File: src/rtl/num_combiner.sv
// num_combiner: sequential BCD-to-binary combiner.
// Rebuilds tens*10 + ones by seeding the accumulator with the ones digit and
// adding 10 once per cycle while the captured tens count runs down to zero.
// Results above MAX, or requests with a non-BCD digit, report err with num=0.
//
// Handshake: start is a request strobe that is accepted only when the block
// is idle (busy=0) at a rising clock edge; requests seen while busy are
// dropped, never queued. Each accepted request produces exactly one
// single-cycle done pulse, and num/err change only on that pulse.
module num_combiner #(
  parameter int MAX = 59
) (
  input  logic       clk,
  input  logic       rstn,
  input  logic       start,
  input  logic [3:0] ten_in,
  input  logic [3:0] one_in,
  output logic       busy,
  output logic       done,
  output logic       err,
  output logic [6:0] num,
  output logic       dbg_state
);

  typedef enum logic {
    S_IDLE = 1'b0,
    S_CONV = 1'b1
  } state_t;

  localparam logic [6:0] MAX7 = 7'(MAX);

  state_t     state;
  state_t     state_nxt;
  logic [6:0] acc;
  logic [3:0] cnt;
  logic       digits_ok;
  logic       accept;

  assign digits_ok = (ten_in <= 4'd9) && (one_in <= 4'd9);
  assign accept    = (state == S_IDLE) && start;

  // State register; reset always returns to idle so an aborted request is dropped.
  always_ff @(posedge clk or negedge rstn) begin
    if (!rstn) begin
      state <= S_IDLE;
    end else begin
      state <= state_nxt;
    end
  end

  // Next-state: enter CONV on a valid request, leave once the tens count is exhausted.
  always_comb begin
    state_nxt = state;
    case (state)
      S_IDLE: if (start && digits_ok) state_nxt = S_CONV;
      S_CONV: if (cnt == 4'd0)        state_nxt = S_IDLE;
      default:                        state_nxt = S_IDLE;
    endcase
  end

  // Outputs decoded from state: busy covers every CONV cycle.
  always_comb begin
    busy      = (state == S_CONV);
    dbg_state = state;
  end

  // Datapath: capture digits, accumulate tens, publish result with a done pulse.
  always_ff @(posedge clk or negedge rstn) begin
    if (!rstn) begin
      acc  <= 7'd0;
      cnt  <= 4'd0;
      done <= 1'b0;
      err  <= 1'b0;
      num  <= 7'd0;
    end else begin
      done <= 1'b0;
      if (accept) begin
        if (digits_ok) begin
          acc <= {3'b000, one_in};
          cnt <= ten_in;
        end else begin
          num  <= 7'd0;
          err  <= 1'b1;
          done <= 1'b1;
        end
      end else if (state == S_CONV) begin
        if (cnt != 4'd0) begin
          // acc never exceeds 99 here, so 7 bits cannot overflow.
          acc <= acc + 7'd10;
          cnt <= cnt - 4'd1;
        end else begin
          done <= 1'b1;
          if (acc <= MAX7) begin
            num <= acc;
            err <= 1'b0;
          end else begin
            num <= 7'd0;
            err <= 1'b1;
          end
        end
      end
    end
  end

endmodule

File: config.mk
export PLATFORM = ihp-sg13g2
export DESIGN_NAME = num_combiner
export DESIGN_NICKNAME = d
export VERILOG_FILES = /design/src/rtl/num_combiner.sv
export SDC_FILE = /design/constraint.sdc
export NUM_CORES = 1
export LEC_CHECK = 0
export ABC_AREA = 1
export BUFFER_PORTS_ARGS = -buffer_cell sg13g2_buf_2
export CAP_MARGIN = 30
export CORE_MARGIN = 35
export CORE_UTILIZATION = 41
export DETAILED_ROUTE_END_ITERATION = 7
export SETUP_SLACK_MARGIN = 0.02
export SLEW_MARGIN = 10
export SYNTH_ARGS = -nofsm -noshare
export SYNTH_HDL_FRONTEND = slang
export SYNTH_SLANG_ARGS = --single-unit
File: constraint.sdc
create_clock -name clk -period 1.9 [get_ports clk]
set_clock_uncertainty 0.2 [all_clocks]
set_input_delay 0.19 -clock clk [delete_from_list [all_inputs] [get_ports clk]]
set_output_delay 0.19 -clock clk [all_outputs]
set_load 0.05 [all_outputs]
File: ihp-sg13g2_excerpts/config.mk
# Some lines of ihp-sg13g2/config.mk
# A value set with ?= is a default, which the design's own settings replace.
export DONT_USE_CELLS += \
sg13g2_lgcp_1 \
sg13g2_sighold \
sg13g2_slgcp_1 \
sg13g2_dfrbp_2
export IO_PLACER_V ?= Metal2
export IO_PLACER_H ?= Metal3
export MIN_ROUTING_LAYER    ?= Metal2
export MAX_ROUTING_LAYER    ?= Metal5
File: ihp-sg13g2_excerpts/tech.lef
# Some lines of ihp-sg13g2/lef/sg13g2_tech.lef
LAYER Metal2
  TYPE ROUTING ;
  DIRECTION VERTICAL ;
  PITCH 0.48 ;
  WIDTH 0.20 ;
END Metal2
LAYER Metal3
  TYPE ROUTING ;
  DIRECTION HORIZONTAL ;
  PITCH 0.42 ;
  WIDTH 0.20 ;
END Metal3
LAYER Metal4
  TYPE ROUTING ;
  DIRECTION VERTICAL ;
  PITCH 0.48 ;
  WIDTH 0.20 ;
END Metal4
LAYER Metal5
  TYPE ROUTING ;
  DIRECTION HORIZONTAL ;
  PITCH 0.42 ;
  WIDTH 0.20 ;
END Metal5
# Some lines of ihp-sg13g2/lef/sg13g2_stdcell.lef
SITE CoreSite
  CLASS CORE ;
  SIZE 0.48 BY 3.78 ;
END CoreSite
File: ihp-sg13g2_excerpts/setRC.tcl
# Some lines of ihp-sg13g2/setRC.tcl
# kohm/um and pF/um, for estimates until the routed wires are extracted.
set_layer_rc -layer Metal2 -resistance 2.53519E-03 -capacitance 1.69121E-04
set_layer_rc -layer Metal3 -resistance 1.54329E-03 -capacitance 1.82832E-04
set_layer_rc -layer Metal4 -resistance 6.31424E-04 -capacitance 1.66454E-04
set_layer_rc -layer Metal5 -resistance 6.84051E-04 -capacitance 8.57431E-05
set_wire_rc -signal -resistance 2.07259E-03 -capacitance 1.73072E-04
set_wire_rc -clock -resistance 2.48603E-03 -capacitance 1.44812E-04
File: ihp-sg13g2_excerpts/cells.lib
/* An excerpt, not the whole library; the values are those that the flow read. It holds, for a
   selection of cell families, the type with the most total area after synthesis of the first run.
   Some cells of the worst setup path after synthesis of the first run are included. Some of that
   path's arcs have their delay table, with only the index points near the path's slews and loads.
   Everything else is left out. */
/* ihp-sg13g2/lib/sg13g2_stdcell_typ_1p20V_25C.lib */
library (sg13g2_stdcell_typ_1p20V_25C) {
  delay_model : table_lookup;
  capacitive_load_unit (1,pf);
  leakage_power_unit : "1pW";
  time_unit : "1ns";
  voltage_unit : "1V";
  nom_temperature : 25;
  nom_voltage : 1.2;
  operating_conditions (sg13g2_stdcell_typ_1p20V_25C) {
    process : 1;
    temperature : 25;
    voltage : 1.2;
  }
  lu_table_template (TIMING_DELAY_7x7ds1) {
    variable_1 : input_net_transition;
    variable_2 : total_output_net_capacitance;
  }
  cell (sg13g2_buf_4) {
    area : 14.5152;
    pin (X) {
      direction : "output";
      function : "A";
      max_capacitance : 1.2;
      timing () {
        related_pin : "A";
        timing_sense : positive_unate;
        timing_type : combinational;
        cell_rise (TIMING_DELAY_7x7ds1) {
          index_1 ("0.0186, 0.0966, 0.174");
          index_2 ("0.001, 0.0936, 0.156");
          values ( \
            "0.0708627, 0.146472, 0.190494", \
            "0.112562, 0.189354, 0.233147", \
            "0.142069, 0.221334, 0.264958" \
          );
        }
      }
    }
    pin (A) {
      direction : "input";
      capacitance : 0.00370215;
    }
  }
  cell (sg13g2_dfrbpq_1) {
    area : 48.9888;
    cell_leakage_power : 510.516;
    pin (Q) {
      direction : "output";
      function : "IQ";
      max_capacitance : 0.3;
      timing () {
        related_pin : "CLK";
        timing_sense : non_unate;
        timing_type : rising_edge;
        cell_rise (TIMING_DELAY_7x7ds1) {
          index_1 ("0.0186, 0.0966, 0.174");
          index_2 ("0.0648, 0.108");
          values ( \
            "0.336742, 0.456284", \
            "0.374646, 0.494267", \
            "0.400172, 0.519756" \
          );
        }
      }
    }
    pin (CLK) {
      direction : "input";
      capacitance : 0.00276968;
    }
    pin (D) {
      direction : "input";
      capacitance : 0.00141962;
    }
    pin (RESET_B) {
      direction : "input";
      capacitance : 0.00508666;
    }
    ff (IQ,IQN) {
      clear : "RESET_B'";
      clocked_on : "CLK";
      next_state : "D";
    }
  }
  cell (sg13g2_inv_1) {
    area : 5.4432;
    cell_leakage_power : 63.0032;
    pin (Y) {
      direction : "output";
      function : "!(A)";
      max_capacitance : 0.3;
    }
    pin (A) {
      direction : "input";
      capacitance : 0.00286745;
    }
  }
  cell (sg13g2_inv_8) {
    area : 18.144;
    pin (Y) {
      direction : "output";
      function : "!(A)";
      max_capacitance : 2.4;
      timing () {
        related_pin : "A";
        timing_sense : negative_unate;
        timing_type : combinational;
        cell_fall (TIMING_DELAY_7x7ds1) {
          index_1 ("0.0966, 0.174, 0.3294, 0.6408");
          index_2 ("0.001, 0.1872");
          values ( \
            "0.0310848, 0.117886", \
            "0.0387197, 0.151832", \
            "0.0482215, 0.202612", \
            "0.0610033, 0.277622" \
          );
        }
      }
    }
    pin (A) {
      direction : "input";
      capacitance : 0.0224507;
    }
  }
  cell (sg13g2_nand2_1) {
    area : 7.2576;
    cell_leakage_power : 81.2456;
    pin (Y) {
      direction : "output";
      function : "!(A*B)";
      max_capacitance : 0.3;
    }
    pin (A) {
      direction : "input";
      capacitance : 0.00288593;
    }
    pin (B) {
      direction : "input";
      capacitance : 0.00297812;
    }
  }
  cell (sg13g2_nand2_2) {
    area : 10.8864;
    pin (Y) {
      direction : "output";
      function : "!(A*B)";
      max_capacitance : 0.6;
      timing () {
        related_pin : "A";
        timing_sense : negative_unate;
        timing_type : combinational;
        cell_fall (TIMING_DELAY_7x7ds1) {
          index_1 ("0.0186, 0.0966");
          index_2 ("0.001, 0.0468");
          values ( \
            "0.027759, 0.128487", \
            "0.0486642, 0.169885" \
          );
        }
      }
    }
    pin (A) {
      direction : "input";
      capacitance : 0.00559162;
    }
    pin (B) {
      direction : "input";
      capacitance : 0.00571313;
    }
  }
  cell (sg13g2_nand3_1) {
    area : 9.072;
    pin (Y) {
      direction : "output";
      function : "!(A*B*C)";
      max_capacitance : 0.3;
      timing () {
        related_pin : "A";
        timing_sense : negative_unate;
        timing_type : combinational;
        cell_fall (TIMING_DELAY_7x7ds1) {
          index_1 ("0.0186, 0.0966");
          index_2 ("0.001, 0.0234, 0.039");
          values ( \
            "0.0439296, 0.180243, 0.273306", \
            "0.0694206, 0.217081, 0.310674" \
          );
        }
      }
    }
    pin (A) {
      direction : "input";
      capacitance : 0.00287977;
    }
    pin (B) {
      direction : "input";
      capacitance : 0.00300949;
    }
    pin (C) {
      direction : "input";
      capacitance : 0.00297917;
    }
  }
  cell (sg13g2_nor3_1) {
    area : 9.072;
    cell_leakage_power : 95.0841;
    pin (Y) {
      direction : "output";
      function : "!(A+B+C)";
      max_capacitance : 0.3;
    }
    pin (A) {
      direction : "input";
      capacitance : 0.00301098;
    }
    pin (B) {
      direction : "input";
      capacitance : 0.00302226;
    }
    pin (C) {
      direction : "input";
      capacitance : 0.00289876;
    }
  }
  cell (sg13g2_o21ai_1) {
    area : 9.072;
    cell_leakage_power : 126.64;
    pin (Y) {
      direction : "output";
      function : "!((A1+A2)*B1)";
      max_capacitance : 0.3;
    }
    pin (A1) {
      direction : "input";
      capacitance : 0.00337155;
    }
    pin (A2) {
      direction : "input";
      capacitance : 0.0033406;
    }
    pin (B1) {
      direction : "input";
      capacitance : 0.00320963;
    }
  }
}
== The excerpt's cells in the synthesized netlist of the first run ==
{| class="wikitable"
|+ Instances and area
! cell type !! number !! area (µm²)
|-
| dfrbpq_1 || 20 || 979.8
|-
| nand2_1 || 62 || 450.0
|-
| nand3_1 || 14 || 127.0
|-
| inv_1 || 16 || 87.1
|-
| o21ai_1 || 8 || 72.6
|-
| nor3_1 || 7 || 63.5
|-
| nand2_2 || 2 || 21.8
|-
| inv_8 || 1 || 18.1
|-
| buf_4 || 1 || 14.5
|-
| other types (12) || 29 || 268.5
|-
| all cells || 160 || 2,102.9
|}

== Worst setup path after synthesis of the first run, arc by arc ==
OpenSTA, ideal clock, no wires.

* Path kind: reg2reg
* Clock arrival at the launching flip-flop: 0.0000 ns

{| class="wikitable"
|+ Arcs
! cell type !! pins !! edge in and out !! input transition (ns) !! fanout !! load capacitance (pF) !! arc delay (ns) !! output arrival (ns)
|-
| dfrbpq_1 || CLK->Q || rise->rise || 0.0000 || 4 || 0.0782 || 0.3647 || 0.3647
|-
| inv_8 || A->Y || rise->fall || 0.3226 || 4 || 0.0140 || 0.0585 || 0.4231
|-
| nand2_2 || A->Y || fall->rise || 0.0490 || 9 || 0.0285 || 0.0731 || 0.4962
|-
| nand3_1 || A->Y || rise->fall || 0.0714 || 4 || 0.0115 || 0.1285 || 0.6247
|-
| nand3_1 || C->Y || fall->rise || 0.1227 || 1 || 0.0039 || 0.0784 || 0.7031
|-
| buf_4 || A->X || rise->rise || 0.0555 || 9 || 0.0319 || 0.1160 || 0.8191
|-
| nand2_2 || A->Y || rise->fall || 0.0497 || 8 || 0.0227 || 0.0877 || 0.9068
|-
| nand2_1 || A->Y || fall->rise || 0.0902 || 1 || 0.0029 || 0.0492 || 0.9561
|-
| nand2_1 || A->Y || rise->fall || 0.0533 || 1 || 0.0014 || 0.0422 || 0.9983
|}

* Arrival time: 0.9983 ns
* Data required time: 1.5794 ns
* Setup slack: 0.5810 ns

==> run metrics, run 1 <==
Metal3 WL 1680 µm; Synth top area share 0.466; Pwr Density 809 nW/µm²; vias in the first global route 1013; endpoint arrival time on the critical path 1.28 ns; hpwl dp 3230 µm; Routed Antenna Nets 0; Via-to-Cell Ratio 5.42; pre-CTS setup slack 0.445 ns; fmax 709 MHz; Layout fillers 307; setup TNS 0 ns; Starting Density 0.432; status completed; Seq. cell area 980 µm²; CTS sink cnt 20; diode count 0; Slew Limit Fails 0; Tot Pwr 1.93 mW; Residual DRC 0; crit start category flip-flop; Setup crit end kind flip-flop; Placement Rows 18; Die Area 20100 µm²; initial antenna violation count 0; CTS max path bufs 2; syn nets 171; core area 4870 µm²; RSZ-0062 raised after global routing no; clock latency on the worst-skew pair 0.18 ns; Yosys warnings 1; RePlAce Congestion 0.487; iteration count of the initial detailed-routing pass 4; Metal4 WL 73 µm; Root Driver buf_4; htree depth 2; Tmin final 1.41 ns; Multi-input gate area 960 µm²; Area Overhead vs Synth 13.5%; first-pass GRT wire length 6080 µm; largest area contributor in the netlist dfrbpq_1; CTS tree done; Post-synth top cells 62 x nand2_1, 20 x dfrbpq_1, 16 x inv_1; GRT overflow 0; Seq/Total Area, Yosys 0.466; HP Class input port to asynchronous set/reset pin; fraction of layout cells with a size suffix above 1 0.159; Seq cells post-synth 20; period utilization 0.743; routed length on Metal2 2170 µm; TAP cells 0; Synth area leaders dfrbpq_1 47%, nand2_1 21%, nand3_1 6.0%; Clock transition at path regs 0.04 ns; Max Cap Viol 0; PortBufs 20; Slew HR 0.882; critical path peak fanout 8; Resize count post-CTS 0; FF-to-FF End acc[1]; average size of a mapped cell 13.1 µm²; RR Startpoint busy; library cells used by synthesis 21; final worst setup slack 0.489 ns; leak pwr 163 nW; number of setup violations in the final report 0; most numerous cell in the Yosys netlist nand2_1; Reg2Reg Setup Slack 0.49 ns; worst-margin pin slew 0.297 ns; synthesized cell area 2100 µm²; vias 1025; reg2reg path depth 8; Num CTS Buffers 5; peak supply drop 0.00740 V; WL/cell 20.8 µm; total track usage 0.0275; endpoints failing hold 0; WL final 3930 µm; max-fanout violation count 0; Nets 202; cell count after synthesis 160; largest net degree at the start of global routing 9; number of DRC markers in iteration 0 63; I/O Pins 22; Die Width 142 µm; critical path class flip-flop to flip-flop; Top FF cell, synth dfrbpq_1; Die Ht 142 µm; Worst EP required 1.77 ns
worst max path at each step:
| stage | start | slack [ns] | end | cells after the start |
|---|---|---|---|---|
| final | busy | 0.49 | acc[1] | 8 |
| after global routing | busy | 0.35 | acc[1] | 8 |
| after CTS | busy | 0.48 | acc[1] | 8 |
| after detailed placement | one_in[1] | 0.44 | acc[1] | 9 |
| after global placement | one_in[1] | 0.54 | acc[2] | 9 |
| after floorplan | busy | 0.58 | err | 8 |
sequential cells by signal, indices dropped and copies added, names as in the netlist:
| name | cells |
|---|---|
| busy | 1 |
| err | 1 |
| acc | 7 |
| done | 1 |
| cnt | 4 |
| num | 6 |
per-layer routing:
layer | part of all wire | global-route usage | vias to the layer above
Metal2 | 0.55 | 0.0678 | 432
Metal1 | - | - | 571
Metal4 | 0.019 | 0 | 0
Metal3 | 0.43 | 0.0448 | 22
Metal5 | 0 | 0 | -
cell type report:
| type | instances | area share |
|---|---|---|
| Clock buffer | 5 | 0.0304 |
| Multi-Input combinational cell | 116 | 0.402 |
| Inverter | 17 | 0.0441 |
| Timing Repair Buffer | 30 | 0.110 |
| Tie cell | 1 | 0.00304 |
| Sequential cell | 20 | 0.410 |
cells in the final DEF (no fill, tap or decap), types with 2 or more instances in the layout:
| cell type | Yosys | layout |
|---|---|---|
| buf_1 | 5 | 9 |
| xnor2_1 | 3 | 3 |
| dfrbpq_1 | 20 | 20 |
| nand3_1 | 14 | 14 |
| o21ai_1 | 8 | 8 |
| nor2b_1 | 2 | 2 |
| inv_1 | 16 | 16 |
| a21oi_1 | 4 | 4 |
| buf_2 | 0 | 20 |
| nand4_1 | 2 | 2 |
| nand2_1 | 62 | 62 |
| nor2_1 | 7 | 7 |
| buf_4 | 1 | 5 |
| nor3_1 | 7 | 7 |
| nand2_2 | 2 | 2 |
through the flow:
step	cell area, µm²	util	hold slack, ns	cells
6_report	2390	0.491	0.00652	189
4_1_cts	2390	0.491	0.0104	189
5_1_grt	2390	0.491	0.00759	189
3_3_place_gp	2300	0.472	0.0750	183
3_5_place_dp	2300	0.472	0.0773	183
2_1_floorplan	2100	-	0.0690	160
logic make-up (layout without fill, tap and decap cells):
kind of cell	count (synthesis)	count (layout)	share of synthesized area
other	1	1	0.00345
buffers and inverters	23	52	0.0742
and+or+nand+nor	101	101	0.384
DFF	20	20	0.466
xor gates and xnor gates	3	3	0.0207
AOI/OAI and AO/OA	12	12	0.0518
worst max-delay path: stages, from the launching register on:
cell	delay [ns]
dfrbpq_1	0.27
inv_8	0.05
nand3_1	0.06
nor2b_1	0.04
nor2_1	0.13
nand3_1	0.30
buf_1	0.15
nand2_1	0.04
nand2_1	0.05
power breakdown:
part           internal, mW  switching (mW)
Sequential            0.851           0.101
Clock                0.0964          0.0831
Combinational         0.281           0.520
repair_timing:
item                                   4_1_cts  5_1_grt
setup buffers                                0        0
hold buffers                                 1        0
endpoints found under the hold margin        1        0
No activity file was read; power rests on OpenSTA's default activity.
==> inputs of run 2 (changes only) <==
--- a/config.mk
+++ b/config.mk
@@ -5,12 +5,13 @@
 export SDC_FILE = /design/constraint.sdc
 export NUM_CORES = 1
 export LEC_CHECK = 0
-export ABC_AREA = 1
+export ABC_AREA = 0
 export BUFFER_PORTS_ARGS = -buffer_cell sg13g2_buf_2
 export CAP_MARGIN = 30
 export CORE_MARGIN = 35
 export CORE_UTILIZATION = 41
 export DETAILED_ROUTE_END_ITERATION = 7
+export PLACE_DENSITY = 0.66
 export SETUP_SLACK_MARGIN = 0.02
 export SLEW_MARGIN = 10
 export SYNTH_ARGS = -nofsm -noshare
==> constraint.sdc (replaced) <==
create_clock -name clk -period 1.1 [get_ports clk]
set_clock_uncertainty 0.2 [all_clocks]
set_input_delay 0.11 -clock clk [delete_from_list [all_inputs] [get_ports clk]]
set_output_delay 0.11 -clock clk [all_outputs]
set_load 0.05 [all_outputs]
==> run 2 against run 1 <==
Compared with the run above: the run now ends with negative setup slack unresolved; combinational power is 91% higher; cell area is 5.9% higher; sequential cell count stayed put; clock-buffer cell count is 2 higher; critical path depth is 2 lower; critical endpoint is now num[4]; largest power group unchanged.
==> run metrics, run 2 <==
Pwr Density 1350 nW/µm² (+66%); Post-synth top cells 20 x dfrbpq_1, 19 x nand2_1, 17 x o21ai_1; Routed Antenna Nets 0 (unchanged); WL final 4190 µm (+6.9%); status finished, violations left; fraction of layout cells with a size suffix above 1 0.247 (+0.0885); Tot Pwr 3.41 mW (+76%); Worst path slowest cell dfrbpq_2; Die Area 19000 µm² (-5.3%); Nets 193 (-4.5%); Hold Crit Start ten_in[1]; Area Overhead vs Synth 34.3%; Worst EP required 0.96 ns (-0.81 ns); CP Cell Sequence or3_1 -> nor3_2 -> o21ai_1 -> buf_2 -> buf_2 -> o21ai_1; Residual DRC 0 (unchanged); WL/cell 23.0 µm (+11%); Placement Rows 17 (-1); library cells used by synthesis 25 (+19%); peak supply drop 0.00765 V (+3.3%); setup TNS -0.800 ns (-0.800 ns); Setup crit end kind flip-flop; number of setup violations in the final report 15 (+15); Die Ht 138 µm (-2.7%); first-pass GRT wire length 6470 µm (+6.3%); htree depth 2 (unchanged); number of DRC markers in iteration 0 35 (-44%); failing checks negative setup slack; clock latency on the worst-skew pair 0.19 ns (about the same); CP bufs+invs 2 (unchanged); GRT overflow 0 (unchanged); iteration count of the initial detailed-routing pass 4 (unchanged); syn nets 125 (-27%); Seq/Total Area, Yosys 0.520 (+0.0543); CTS tree done; TAP cells 0 (unchanged); Synth top area share 0.520 (+0.0543); vias in the first global route 992 (-2.1%); Clock transition at path regs 0.06 ns (+0.02 ns); Starting Density 0.433 (+0.000901); largest area contributor in the netlist dfrbpq_1; Via-to-Cell Ratio 5.44 (+0.30%); Root Driver buf_2; vias 990 (-3.4%); Num CTS Buffers 5 (unchanged); critical path peak fanout 4 (-4); total track usage 0.0303 (+0.00277); worst-margin pin slew 0.184 ns (-0.113 ns); commonest non-fill, non-tap cells in the layout 33 x buf_2, 32 x buf_1, 19 x nand2_1; Max Cap Viol 0 (unchanged); Tmin final 1.18 ns (-0.231 ns); pre-CTS setup slack -0.151 ns (-0.595 ns); core area 4350 µm² (-11%); most common cell after layout, fill and taps aside buf_2; CTS max path bufs 2 (unchanged); Biggest register acc; Top FF cell, synth dfrbpq_1; hpwl dp 3300 µm (+2.2%); initial antenna violation count 0 (unchanged); post-layout util 0.582 (+0.0909); cell family with most CP delay simple AND/OR/NAND/NOR gates; average size of a mapped cell 16.5 µm² (+26%); Die Width 138 µm (-2.7%); period utilization 1.07 (+0.330); synthesized cell area 1880 µm² (-10%); RR Startpoint cnt[1]; critical path class flip-flop to flip-flop; CTS sink cnt 20 (unchanged); leak pwr 126 nW (-23%); cell count after synthesis 114 (-29%); most numerous cell in the Yosys netlist dfrbpq_1; Largest register FFs 7 (unchanged); crit start category flip-flop; Synth area leaders dfrbpq_1 52%, o21ai_1 8.2%, nand2_1 7.3%; Slew HR 0.927 (+0.0451); Seq cells post-synth 20 (unchanged); RSZ-0062 raised after global routing yes; WHS 0.0525 ns (+0.0460 ns); slowest stage delay, CP 0.20 ns (-0.10 ns); max-fanout violation count 0 (unchanged); endpoint arrival time on the critical path 1.04 ns (-0.24 ns); fmax 847 MHz (+20%); endpoints failing hold 0 (unchanged); Yosys warnings 1 (unchanged); Worst Setup SP cnt[1]; RePlAce Congestion 0.486 (-0.21%); Slew Limit Fails 0 (unchanged); PortBufs 20 (unchanged); final worst setup slack -0.0801 ns (-0.569 ns); I/O Pins 22 (unchanged); HP Class input port to flip-flop; top flop regs acc: 7 flops, num: 6 flops, cnt: 4 flops; largest net degree at the start of global routing 9 (unchanged); diode count 0 (unchanged)
run 2: cell count changes in the layout (fill, tap and decap cells not counted), sizes merged, moves of 3 or more:
| cell | before | now |
|---|---|---|
| inv | 17 | 6 |
| o21ai | 8 | 17 |
| nand3 | 14 | 2 |
| and2 | 0 | 3 |
| nand2 | 64 | 19 |
| mux2 | 0 | 5 |
| dlygate4sd3 | 1 | 5 |
| buf | 34 | 68 |
| a21o | 0 | 5 |
run 2: cell families (layout without fill, tap and decap cells):
| group | Yosys count | after routing | share of synthesized area |
|---|---|---|---|
| XOR/XNOR | 1 | 1 | 0.00771 |
| AND/OR/NAND/NOR | 44 | 44 | 0.204 |
| flip-flops | 20 | 20 | 0.520 |
| other | 1 | 1 | 0.00385 |
| buffers and inverters | 11 | 79 | 0.0443 |
| multiplexers | 5 | 5 | 0.0482 |
| AO/OA/AOI/OAI | 32 | 32 | 0.171 |
run 2: stage by stage:
| step | instances | area (µm²) |
|---|---|---|
| after floorplan | 114 | 1900 |
| after global placement | 163 | 2290 |
| after detailed placement | 163 | 2290 |
| after CTS | 179 | 2500 |
| after global routing | 182 | 2530 |
| final | 182 | 2530 |
run 2: final timing paths:
kind / slack, ns / endpoint / cells past startpoint
max: -0.08 / num[4] / 6
min: 0.05 / cnt[1] / 5
max reg2reg: -0.08 / num[4] / 6
min reg2reg: 0.09 / err / 2
max in group asynchronous: 0.17 / cnt[0] / 3
min in group asynchronous: 0.31 / acc[4] / 2
run 2: layout make-up:
cell class	instances	area (µm²)
Fill cell	256	1820
Sequential cell	20	983
Multi-Input combinational cell	82	827
Timing Repair Buffer	66	615
Clock buffer	7	59.9
Inverter	6	36.3
Tie cell	1	7.26
run 2: per-layer routing:
metal	up-vias	global-route usage	wire [µm]
Metal4	0	0.00138	97
Metal3	12	0.0501	1840
Metal5	-	0	0
Metal1	545	-	-
Metal2	433	0.0722	2260
run 2: repair_timing:
item	CTS	global route
gates resized for setup	10	1
pin swaps	15	0
endpoints found under the setup margin	18	19
setup buffers	5	2
hold endpoints to repair	6	1
hold buffers	4	1
run 2: report_power, final:
group	total (mW)	switching [mW]	internal, mW
sequential	1.61	0.138	1.48
clock	0.262	0.151	0.111
combinational	1.53	0.878	0.654
total	3.41	1.17	2.24
run 2: worst register-to-register path, delay by kind of cell, from the launching register on:
kind	cells	stage delay (ns)
AO/OA/AOI/OAI	2	0.17
buffers and inverters	2	0.19
flip-flops	1	0.20
AND/OR/NAND/NOR	2	0.30
==> inputs of run 3 (changes only) <==
--- a/config.mk
+++ b/config.mk
@@ -12,6 +12,7 @@
 export CORE_UTILIZATION = 41
 export DETAILED_ROUTE_END_ITERATION = 7
 export PLACE_DENSITY = 0.66
+export RECOVER_POWER = 25
 export SETUP_SLACK_MARGIN = 0.02
 export SLEW_MARGIN = 10
 export SYNTH_ARGS = -nofsm -noshare
==> run 3 against run 2 <==
Compared with the run above: the run still ends with negative setup slack unresolved; register-to-register slack barely moved; final cell count did not move; setup slack got worse by 0.00083 ns; largest power group unchanged; highest routed layer unchanged.
==> run metrics, run 3 (same netlist as run 2, synthesis figures left out) <==
RePlAce Congestion 0.486 (unchanged); commonest non-fill, non-tap cells in the layout 34 x buf_1, 31 x buf_2, 19 x nand2_1; core area 4350 µm² (unchanged); clock latency on the worst-skew pair 0.19 ns (about the same); fraction of layout cells with a size suffix above 1 0.236 (-0.0110); final worst setup slack -0.0809 ns (-0.000832 ns); peak supply drop 0.00770 V (+0.76%); total track usage 0.0303 (unchanged); Die Width 138 µm (unchanged); Slew Limit Fails 0 (unchanged); htree depth 2 (unchanged); Largest register FFs 7 (unchanged); vias in the first global route 992 (unchanged); TAP cells 0 (unchanged); Area Overhead vs Synth 34.1%; Setup crit end kind flip-flop; endpoint arrival time on the critical path 1.04 ns (about the same); status finished, violations left; max-fanout violation count 0 (unchanged); Routed Antenna Nets 0 (unchanged); most common cell after layout, fill and taps aside buf_1; WL/cell 23.0 µm (-0.12%); Die Area 19000 µm² (unchanged); failing checks negative setup slack; critical path peak fanout 4 (unchanged); post-layout util 0.581 (-0.000834); Starting Density 0.433 (unchanged); WL final 4190 µm (-0.12%); fmax 847 MHz (about the same); Final Instance Area 2530 µm² (-0.14%); HP Class input port to flip-flop; CTS max path bufs 2 (unchanged); endpoints failing hold 0 (unchanged); Root Driver buf_2; top flop regs acc: 7 flops, num: 6 flops, cnt: 4 flops; Via-to-Cell Ratio 5.43 (-0.10%); Clock transition at path regs 0.06 ns (about the same); setup TNS -0.822 ns (-0.0221 ns); Tot Pwr 3.40 mW (about the same); Pwr Density 1350 nW/µm² (about the same); diode count 0 (unchanged); number of DRC markers in iteration 0 35 (unchanged); Nets 193 (unchanged); Metal3 Use GR 0.0501 (unchanged); GRT overflow 0 (unchanged); iteration count of the initial detailed-routing pass 4 (unchanged); Placement Rows 17 (unchanged); Max Cap Viol 0 (unchanged); Slew HR 0.911 (-0.0153); Metal2 Usage GRT 0.0722 (unchanged); Placed Area 2290 µm² (unchanged); crit start category flip-flop; Biggest register acc; vias 989 (-0.10%); worst-margin pin slew 0.223 ns (+0.0385 ns); CTS tree done; hpwl dp 3300 µm (unchanged); Residual DRC 0 (unchanged); Metal4 Usage GRT 0.00138 (unchanged); PortBufs 20 (unchanged); initial antenna violation count 0 (unchanged); Tmin final 1.18 ns (+0.000832 ns); number of setup violations in the final report 15 (unchanged); largest net degree at the start of global routing 9 (unchanged); Worst EP required 0.96 ns (about the same); most used routing layer in global routing Metal2; critical path class flip-flop to flip-flop; period utilization 1.07 (about the same); Num CTS Buffers 5 (unchanged); CTS sink cnt 20 (unchanged); Die Ht 138 µm (unchanged); leak pwr 126 nW (+0.19%); RSZ-0062 raised after global routing yes; WHS 0.0525 ns (+0.0000326 ns); first-pass GRT wire length 6470 µm (unchanged); I/O Pins 22 (unchanged)
==> run 3: cell types whose count changed in the layout (fill, tap and decap cells not counted) <==
cell | before | now
buf_1 | 32 | 34
buf_2 | 33 | 31
==> run 3: routing by layer <==
layer / up-vias / share of wire / wire (µm)
Metal2: 432 / 0.54 / 2260
Metal3: 14 / 0.44 / 1830
Metal1: 543 / - / -
Metal5: - / 0 / 0
Metal4: 0 / 0.024 / 101
==> run 3: area by class of cell <==
| cell class | instances | area [µm²] |
|---|---|---|
| Timing Repair Buffer | 66 | 611 |
| Clock buffer | 7 | 59.9 |
| Multi-Input combinational cell | 82 | 827 |
| Inverter | 6 | 36.3 |
| Fill cell | 256 | 1820 |
| Sequential cell | 20 | 983 |
| Tie cell | 1 | 7.26 |
==> run 3: path summary, 6_finish.rpt <==
kind | from | endpoint | slack (ns) | depth (start not counted)
min in group asynchronous | rstn | acc[4] | 0.37 | 2
hold reg to reg | err | err | 0.09 | 2
setup / recovery | cnt[1] | num[4] | -0.08 | 6
setup reg to reg | cnt[1] | num[4] | -0.08 | 6
max in group asynchronous | rstn | cnt[0] | 0.10 | 3
hold / removal | ten_in[1] | cnt[1] | 0.05 | 5
==> run 3: repair_timing <==
item	4_1_cts	5_1_grt
setup buffers	5	2
endpoints found under the setup margin	18	19
pin swaps	15	0
gates resized for setup	10	1
hold endpoints to repair	6	1
hold buffers	4	1
==> run 3: power by group <==
group          switching, mW  internal, mW
clock network          0.150         0.111
logic                  0.879         0.650
registers              0.138          1.48
==> run 3: metrics by stage <==
step	cells	setup slack, ns
after floorplan	114	-0.200
after global placement	163	-0.114
after detailed placement	163	-0.151
after CTS	179	-0.0805
after global routing	182	-0.163
final	182	-0.0809
==> run 3: critical path, cell delays in order, from the launching register on <==
cell      delay, ns
dfrbpq_2       0.20
or3_1          0.17
nor3_2         0.13
o21ai_1        0.08
buf_2          0.10
buf_2          0.09
o21ai_1        0.09
